[src/rtl/param_file_register_if.sv]
// Bus bundle for param_file_register: write/reserve requests flow in, read data and
// scoreboard status flow out. Clock and reset stay outside as plain ports.
interface param_file_register_if #(
   parameter int DATA_W = 32,
   parameter int ADDR_W = 5
);
   logic              we;
   logic              reg_dst;
   logic [ADDR_W-1:0] write0_addr;
   logic [ADDR_W-1:0] write1_addr;
   logic [DATA_W-1:0] write_data;
   logic [ADDR_W-1:0] read0_addr;
   logic [ADDR_W-1:0] read1_addr;
   logic [DATA_W-1:0] read0_data;
   logic [DATA_W-1:0] read1_data;
   logic              rsv_en;
   logic [ADDR_W-1:0] rsv_addr;
   logic              read0_busy;
   logic              read1_busy;
   logic [ADDR_W:0]   busy_count;

   modport master (
      output we, reg_dst, write0_addr, write1_addr, write_data,
      output read0_addr, read1_addr, rsv_en, rsv_addr,
      input  read0_data, read1_data, read0_busy, read1_busy, busy_count
   );

   modport slave (
      input  we, reg_dst, write0_addr, write1_addr, write_data,
      input  read0_addr, read1_addr, rsv_en, rsv_addr,
      output read0_data, read1_data, read0_busy, read1_busy, busy_count
   );
endinterface

[src/rtl/param_file_register.sv]
// DEPTH x DATA_W register file: two combinational read ports, one write port with reg_dst
// address select, optional hardwired r0, optional write bypass, and a busy scoreboard.
module pfr_read_port #(
   parameter int DATA_W   = 32,
   parameter int ADDR_W   = 5,
   parameter int ZERO_REG = 1,
   parameter int BYPASS   = 1
) (
   input  logic                                rst_all,
   input  logic [ADDR_W-1:0]                   addr,
   input  logic [(1<<ADDR_W)-1:0][DATA_W-1:0]  regs,
   input  logic [(1<<ADDR_W)-1:0]              busy,
   input  logic                                wr_ok,
   input  logic [ADDR_W-1:0]                   wa,
   input  logic [DATA_W-1:0]                   wdata,
   input  logic                                rsv_en,
   input  logic [ADDR_W-1:0]                   rsv_addr,
   output logic [DATA_W-1:0]                   data,
   output logic                                busy_o
);
   always_comb begin
      data   = regs[addr];
      busy_o = busy[addr];
      // Forwarded value is owned by whoever reserves the same register this cycle.
      if (BYPASS != 0 && rst_all && wr_ok && wa == addr) begin
         data   = wdata;
         busy_o = rsv_en && (rsv_addr == wa);
      end
      if (ZERO_REG != 0 && addr == '0) begin
         data   = '0;
         busy_o = 1'b0;
      end
   end
endmodule

module param_file_register #(
   parameter int DATA_W   = 32,
   parameter int ADDR_W   = 5,
   parameter int ZERO_REG = 1,
   parameter int BYPASS   = 1
) (
   input logic                  clk,
   input logic                  rst_all,
   param_file_register_if.slave bus
);
   localparam int DEPTH  = 1 << ADDR_W;
   localparam int NUM_RD = 2;
   localparam logic [ADDR_W:0] CNT_ONE = {{ADDR_W{1'b0}}, 1'b1};

   logic [DEPTH-1:0][DATA_W-1:0] regs_q, regs_d;
   logic [DEPTH-1:0]             busy_q, busy_d;
   logic [ADDR_W:0]              busy_count_q, busy_count_d;

   logic [ADDR_W-1:0] wa;
   logic              wr_ok;
   logic              rsv_ok;
   logic              busy_inc;
   logic              busy_dec;

   logic [NUM_RD-1:0][ADDR_W-1:0] rd_addr;
   logic [NUM_RD-1:0][DATA_W-1:0] rd_data;
   logic [NUM_RD-1:0]             rd_busy;

   always_comb begin
      wa     = bus.reg_dst ? bus.write1_addr : bus.write0_addr;
      wr_ok  = bus.we && !(ZERO_REG != 0 && wa == '0);
      rsv_ok = bus.rsv_en && !(ZERO_REG != 0 && bus.rsv_addr == '0);

      regs_d = regs_q;
      if (wr_ok) regs_d[wa] = bus.write_data;

      // Reserve is applied after the retire so a same-address pair leaves the bit set.
      busy_d = busy_q;
      if (wr_ok)  busy_d[wa]           = 1'b0;
      if (rsv_ok) busy_d[bus.rsv_addr] = 1'b1;

      busy_inc = rsv_ok && !busy_q[bus.rsv_addr];
      busy_dec = wr_ok && busy_q[wa] && !(rsv_ok && bus.rsv_addr == wa);

      busy_count_d = busy_count_q;
      case ({busy_inc, busy_dec})
         2'b10:   busy_count_d = busy_count_q + CNT_ONE;
         2'b01:   busy_count_d = busy_count_q - CNT_ONE;
         default: busy_count_d = busy_count_q;
      endcase
   end

   always_ff @(posedge clk or negedge rst_all) begin
      if (!rst_all) begin
         regs_q       <= '0;
         busy_q       <= '0;
         busy_count_q <= '0;
      end else begin
         regs_q       <= regs_d;
         busy_q       <= busy_d;
         busy_count_q <= busy_count_d;
      end
   end

   assign rd_addr = {bus.read1_addr, bus.read0_addr};

   for (genvar i = 0; i < NUM_RD; i++) begin : g_rd
      pfr_read_port #(
         .DATA_W   (DATA_W),
         .ADDR_W   (ADDR_W),
         .ZERO_REG (ZERO_REG),
         .BYPASS   (BYPASS)
      ) u_rd (
         .rst_all  (rst_all),
         .addr     (rd_addr[i]),
         .regs     (regs_q),
         .busy     (busy_q),
         .wr_ok    (wr_ok),
         .wa       (wa),
         .wdata    (bus.write_data),
         .rsv_en   (bus.rsv_en),
         .rsv_addr (bus.rsv_addr),
         .data     (rd_data[i]),
         .busy_o   (rd_busy[i])
      );
   end

   assign bus.read0_data = rd_data[0];
   assign bus.read1_data = rd_data[1];
   assign bus.read0_busy = rd_busy[0];
   assign bus.read1_busy = rd_busy[1];
   assign bus.busy_count = busy_count_q;
endmodule

[src/flat_wrapper.sv]
// flat-port wrapper written by rule: the top's interface ports become plain ports
module param_file_register_flat 
#(
   parameter int DATA_W   = 32,
   parameter int ADDR_W   = 5,
   parameter int ZERO_REG = 1,
   parameter int BYPASS   = 1
)
  (clk, rst_all, bus_we, bus_reg_dst, bus_write0_addr, bus_write1_addr, bus_write_data, bus_read0_addr, bus_read1_addr, bus_rsv_en, bus_rsv_addr, bus_read0_data, bus_read1_data, bus_read0_busy, bus_read1_busy, bus_busy_count);
  param_file_register_if #(.DATA_W(DATA_W), .ADDR_W(ADDR_W)) bus_i ();
  input logic clk;
  input logic rst_all;
  input wire logic [$bits(bus_i.we)-1:0] bus_we;
  input wire logic [$bits(bus_i.reg_dst)-1:0] bus_reg_dst;
  input wire logic [$bits(bus_i.write0_addr)-1:0] bus_write0_addr;
  input wire logic [$bits(bus_i.write1_addr)-1:0] bus_write1_addr;
  input wire logic [$bits(bus_i.write_data)-1:0] bus_write_data;
  input wire logic [$bits(bus_i.read0_addr)-1:0] bus_read0_addr;
  input wire logic [$bits(bus_i.read1_addr)-1:0] bus_read1_addr;
  input wire logic [$bits(bus_i.rsv_en)-1:0] bus_rsv_en;
  input wire logic [$bits(bus_i.rsv_addr)-1:0] bus_rsv_addr;
  output wire logic [$bits(bus_i.read0_data)-1:0] bus_read0_data;
  output wire logic [$bits(bus_i.read1_data)-1:0] bus_read1_data;
  output wire logic [$bits(bus_i.read0_busy)-1:0] bus_read0_busy;
  output wire logic [$bits(bus_i.read1_busy)-1:0] bus_read1_busy;
  output wire logic [$bits(bus_i.busy_count)-1:0] bus_busy_count;
  assign bus_i.we = bus_we;
  assign bus_i.reg_dst = bus_reg_dst;
  assign bus_i.write0_addr = bus_write0_addr;
  assign bus_i.write1_addr = bus_write1_addr;
  assign bus_i.write_data = bus_write_data;
  assign bus_i.read0_addr = bus_read0_addr;
  assign bus_i.read1_addr = bus_read1_addr;
  assign bus_i.rsv_en = bus_rsv_en;
  assign bus_i.rsv_addr = bus_rsv_addr;
  assign bus_read0_data = bus_i.read0_data;
  assign bus_read1_data = bus_i.read1_data;
  assign bus_read0_busy = bus_i.read0_busy;
  assign bus_read1_busy = bus_i.read1_busy;
  assign bus_busy_count = bus_i.busy_count;
  param_file_register #(.DATA_W(DATA_W), .ADDR_W(ADDR_W), .ZERO_REG(ZERO_REG), .BYPASS(BYPASS)) u_core (.clk(clk), .rst_all(rst_all), .bus(bus_i));
endmodule
[config.mk]
export PLATFORM = ihp-sg13g2
export DESIGN_NAME = param_file_register_flat
export DESIGN_NICKNAME = d
export VERILOG_FILES = /design/src/rtl/param_file_register_if.sv /design/src/rtl/param_file_register.sv /design/src/flat_wrapper.sv
export SDC_FILE = /design/constraint.sdc
export NUM_CORES = 2
export LEC_CHECK = 0
export ABC_AREA = 1
export BUFFER_PORTS_ARGS = -buffer_cell sg13g2_buf_2
export CAP_MARGIN = 10
export CELL_PAD_IN_SITES_DETAIL_PLACEMENT = 0
export CELL_PAD_IN_SITES_GLOBAL_PLACEMENT = 1
export CORE_MARGIN = 20
export CORE_UTILIZATION = 35
export CTS_CLUSTER_DIAMETER = 120
export CTS_CLUSTER_SIZE = 4
export DETAILED_ROUTE_END_ITERATION = 7
export GPL_ROUTABILITY_DRIVEN = 0
export PLACE_DENSITY_LB_ADDON = 0.08
export RECOVER_POWER = 100
export SYNTH_ARGS = -nofsm -noshare
export SYNTH_HDL_FRONTEND = slang
export SYNTH_SLANG_ARGS = --single-unit
[constraint.sdc]
create_clock -name clk -period 8.9 [get_ports clk]
set_clock_uncertainty 0.2 [all_clocks]
set_input_delay 2.67 -clock clk [delete_from_list [all_inputs] [get_ports clk]]
set_output_delay 2.67 -clock clk [all_outputs]
set_load 0.01 [all_outputs]
Word-level counts from Yosys, hierarchy flattened. Cells that the tools add are included.

Bits of input ports: 62. Register bits: 1062. Word-level logic and storage cells: 102. Output and inout bits: 72.

$add $sub $neg: 2. Mux-type cells: 31. Reduce and logical (&&, ||, !) cells: 21. $lt $le $gt $ge: 6. Equal/unequal tests: 5. Bitwise gates (word level): 3.

Operators by type and width (number): 1024-bit bitwise mux (1); 32-bit binary-select mux with 5-bit select (2); 32-bit 2-to-1 mux (9); 32-bit demux with 5-bit select (1); 32-bit AND (1); 32-bit NOT (1); 32-bit OR (1); 5-bit by 6-bit less-than comparator with 1-bit output (second input constant) (4); 1-bit binary-select mux with 5-bit select (4); 5-bit zero test (4); 5-bit == test (3); 1-bit logical AND (12); 6-bit one-hot mux with 2 select lines (1); 1-bit demux with 5-bit select (2); 5-bit by 1-bit greater-or-equal comparator with 1-bit output (second input constant) (2); 1-bit 2-to-1 mux (10); 6-bit by 1-bit adder with 6-bit output (second input constant) (1); 6-bit by 1-bit subtractor with 6-bit output (second input constant) (1); 5-bit 2-to-1 mux (1); 1-bit zero test (4); 2-bit by 1-bit == test with 1-bit output (second input constant) (1); 2-bit == test (second input constant) (1); 2-bit nonzero test (1).

Longest topological paths before layout.
Word-level depth: 10. Depth in mapped cells: 24. Mapped depth without buffers: 21.

By module. Synthesis repeated with hierarchy kept, for this count alone.

Cells, all modules: 8686. Area, all modules: 117974.3 um^2.

By module, submodules not included: param_file_register (seq. area each 50409.5 um^2, area an instance 72346.9 um^2, cells an instance 3720, instances 1); pfr_read_port (seq. area each 0.0 um^2, area an instance 22813.7 um^2, cells an instance 2483, instances 2).

Worst setup path before layout. OpenSTA, ideal clock, no wires.

Kind: in2out. Start point: input bus_read1_addr[0]. End point: output bus_read1_data[30]. Slack: 2.270 ns. Required time: 6.030 ns. Stages on the path: 10. Buffers on the path: 5. Arrival: 3.760 ns. Path through: buf_1 nor2_1 buf_2 buf_2 buf_1 buf_2 a221oi_1 a221oi_1 o21ai_1 a22oi_1.

Cells in the longest elaborated chain, start to end: 4. Elaborated cells between the ends (all ways): 7. Classes of those cells: 1 x eq/ne; 4 x mux; 2 x reduce/logical.

RTL lines: start: declaration (line flat_wrapper.sv:19) `input wire logic [$bits(bus_i.read1_addr)-1:0] bus_read1_addr;`; 32-bit binary-select mux with 5-bit select / 5-bit == test (equally long branches) (line param_file_register.sv:22, param_file_register.sv:25); 32-bit 2-to-1 mux (implied by the code) / 1-bit logical AND (equally long branches) (line param_file_register.sv:22, param_file_register.sv:25); 32-bit 2-to-1 mux (line param_file_register.sv:25) `if (BYPASS != 0 && rst_all && wr_ok && wa == addr) begin`; 32-bit 2-to-1 mux * (line param_file_register.sv:29) `if (ZERO_REG != 0 && addr == '0) begin`; end: declaration (line flat_wrapper.sv:23) `output wire logic [$bits(bus_i.read1_data)-1:0] bus_read1_data;`.

Mark *: on every way between the ends. The rest lies on a longest branch, timed or not. The select of a mux whose other input is x is not followed.

Worst setup path after layout.
Start point: input bus_read0_addr[1]. End point: output bus_read0_data[0].

Cells in the longest elaborated chain, start to end: 4. Elaborated cells between the ends (all ways): 7. Classes of those cells: 1 x eq/ne; 4 x mux; 2 x reduce/logical.

RTL lines: start: declaration (line flat_wrapper.sv:18) `input wire logic [$bits(bus_i.read0_addr)-1:0] bus_read0_addr;`; 32-bit binary-select mux with 5-bit select / 5-bit == test (equally long branches) (line param_file_register.sv:22, param_file_register.sv:25); 32-bit 2-to-1 mux (implied by the code) / 1-bit logical AND (equally long branches) (line param_file_register.sv:22, param_file_register.sv:25); 32-bit 2-to-1 mux (line param_file_register.sv:25); 32-bit 2-to-1 mux * (line param_file_register.sv:29); end: declaration (line flat_wrapper.sv:22) `output wire logic [$bits(bus_i.read0_data)-1:0] bus_read0_data;`.

Marks and branches as above.

==> flow_summary.ini <==
[status]
status = finished with violations
violations = max-fanout violations

[sta]
relSlewSlack_pct = 57.4
post-route-period-util_pct = 95.4
fmax_mhz = 118
final.setup.tns_ns = 0
worst_slack_ns = 0.410
drv_fanout = 1
hold_viol_final = 0
finalCriticalPeriod_ns = 8.49
finalSetupViolations = 0
rsz0062_at_grt = no
tightest_slew_ns = 1.07
whs_ns = 0.0850
maxSlewViolCount = 0

[setup_path]
end_kind = output port
cpPeakStageDelay_ns = 0.59
crit_chain = buf_2, inv_1, nor2_1, inv_1, buf_1, a21oi_1, nor4_1, a21oi_1, a22oi_1, buf_1
cp.arrival_ns = 5.62
start_kind = input pin
cp.required_ns = 6.03
cp_max_fo = 8
cp_slowest_cell = buf_1
worstSetupPathType = input pin to output port

[floorplanning]
initial_core_util_pct = 35.4
tap_cells = 0
die_w_um = 590
ioPinCount = 134
num_rows = 144
dieArea_um2 = 348000
design.core.area_um2 = 299000
die_y_um = 590

[clocking]
cts_tree = done
post-cts-setup-buffer-count = 0
cts_htree_levels = 6
ctsHoldBuffers = 0
ctsLongestPathBuffers = 4
cts-root-buf = buf_16
cts_resized = 0
clkSinkCount = 1029
clk_pin_slew_ns = 0.02
clk_latency_ns = 0.45
cts_buffers = 339

[synthesis]
synth-seq-cells = 1029
avgSynthCellArea_um2 = 14.1
syn_nets = 7569
yosys_warnings = 1
yosysUniqueCellTypes = 34
syn_inst = 7507
ys_seq_area_share_pct = 47.6
synth_area_um2 = 106000

[place]
numPortBuffers = 133
hpwlAfterDp_um = 298000
place_inst = 8108
post-place-ws_ns = 0.625

[drt]
routedLengthmetal2_um = 180000
viasPerCell = 7.23
routedWlPerCell_um = 45.8
drc = 0
vias = 61173
dr_wl_metal3_um = 188000
wl_um = 387000
highest-signal-layer = Metal5
drt-initial-drc-count = 4593
ant_nets = 0
first_pass_iters = 5
dr_wl_metal4_um = 18800

[grt]
overflow = 0
grt_pass1_wl_um = 531000
grt_use_total_pct = 13.9
grt_max_degree = 17
antenna_found_initial = 5
grt_pass1_vias = 59446

[finish]
syn2layout_area_growth_pct = 18.4
layout-drive-gt1-share_pct = 5.91
fin_nets = 8511
final_cells = 8456
final_util_pct = 41.9
fillCellCount = 18835

[power]
power_per_cell_area_nw_per_um2 = 144
p_leak_nw = 11600
peakVddDrop_uv = 5620

[job]
drv_cap = 0

[worst_hold_path]
hp-class = flip-flop to flip-flop
[power breakdown]
group	switching, mW	internal, mW
Sequential	0.564	7.77
Combinational	1.27	0.724
Clock	2.11	5.62
[final cells by class]
type	instances	area, µm²	share of cell area, %
clock buffer	345	15600	12.5
sequential	1029	50400	40.2
multi-input combinational	5207	46400	37.0
inverter	503	2760	2.20
timing repair buffer	1369	10200	8.12
antenna	1	5.44	0.00434
clock inverter	2	12.7	0.0101
[placed cells by master (no fill, tap or decap), drive strengths merged, types with 16 or more instances in the layout]
master	synthesis	routed
o21ai	1809	1809
buf	768	1714
nand2	1327	1327
dfrbpq	1029	1029
a21oi	838	838
inv	503	505
nand3	250	250
a22oi	198	198
nor2	193	193
nand2b	113	113
a21o	112	112
a221oi	94	94
nand4	63	63
nor3	61	61
nor2b	45	45
nor4	26	26
mux2	22	22
and2	17	17
xnor2	16	16
[critical path, delay by kind of cell]
family	cells	cell delay [ns]
compound gates	3	0.46
buf+inv	5	1.60
simple gates	2	0.86
[cell usage after synthesis]
library cell     n  share of area, %
and2_1          17              0.15
a21o_1         112               1.3
inv_4            5             0.051
or4_1            1             0.014
nor2b_1         45              0.39
o21ai_1       1809                15
nor2_1         192               1.3
buf_8           11              0.24
xnor2_1         16              0.22
nand2b_2         1             0.014
nand3b_1        13              0.16
inv_1          492               2.5
a21oi_1        835               7.1
a221oi_1        94               1.3
nand4_1         63              0.65
nor2_2           1             0.010
nor3_1          49              0.42
a21oi_2          3             0.041
xor2_1           3             0.041
mux2_1          22              0.38
buf_2          240               2.1
nand2_1       1308               9.0
nand2_2         19              0.20
and3_1           6             0.072
nand2b_1       112              0.96
nor3_2          12              0.18
buf_4           11              0.15
buf_1          505               3.5
dfrbpq_1      1029                48
buf_16           1             0.043
nor4_1          26              0.27
inv_2            6             0.041
nand3_1        250               2.1
a22oi_1        198               2.0
[registers in the layout (all words and copies together), names as in the netlist]
register               cells
u_core.bus.busy_count      6
u_core.regs_q            992
u_core.busy_q             31
[stage by stage]
stage	cell area [µm²]	power, mW
after global placement	110000	10.3
after floorplan	106000	9.48
after global routing	125000	18.6
after CTS	126000	18.0
after detailed placement	110000	10.3
final	125000	18.1
[worst paths after layout]
kind	from	end	slack (ns)	cells after the start
min in group asynchronous	rst_all	u_core.regs_q[280]$_DFFE_PN0P_	2.51	1
max in group asynchronous	rst_all	u_core.regs_q[491]$_DFFE_PN0P_	3.14	12
worst min-delay path	u_core.regs_q[673]$_DFFE_PN0P_	u_core.regs_q[673]$_DFFE_PN0P_	0.09	2
worst max register to register	u_core.busy_q[25]$_DFF_PN0_	u_core.bus.busy_count[2]$_DFFE_PN0P_	6.80	12
worst min register to register	u_core.regs_q[673]$_DFFE_PN0P_	u_core.regs_q[673]$_DFFE_PN0P_	0.09	2
worst max-delay path	bus_read0_addr[1]	bus_read0_data[0]	0.41	10
[cell families (layout without fill, tap and decap cells)]
| kind of cell | Yosys count | after routing | synth area share, % |
|---|---|---|---|
| AOI/OAI and AO/OA | 3051 | 3051 | 27.3 |
| xor gates and xnor gates | 19 | 19 | 0.260 |
| buffers and inverters | 1271 | 2219 | 8.57 |
| DFF | 1029 | 1029 | 47.6 |
| muxes | 22 | 22 | 0.377 |
| other | 0 | 1 | 0 |
| and+or+nand+nor | 2115 | 2115 | 15.9 |
[per-layer routing]
layer | vias to the layer above | global-route usage, %
Metal2 | 30365 | 31.2
Metal1 | 28456 | -
Metal3 | 2281 | 24.6
Metal5 | - | 0
Metal4 | 71 | 0.407
No activity file was read; power rests on OpenSTA's default activity.
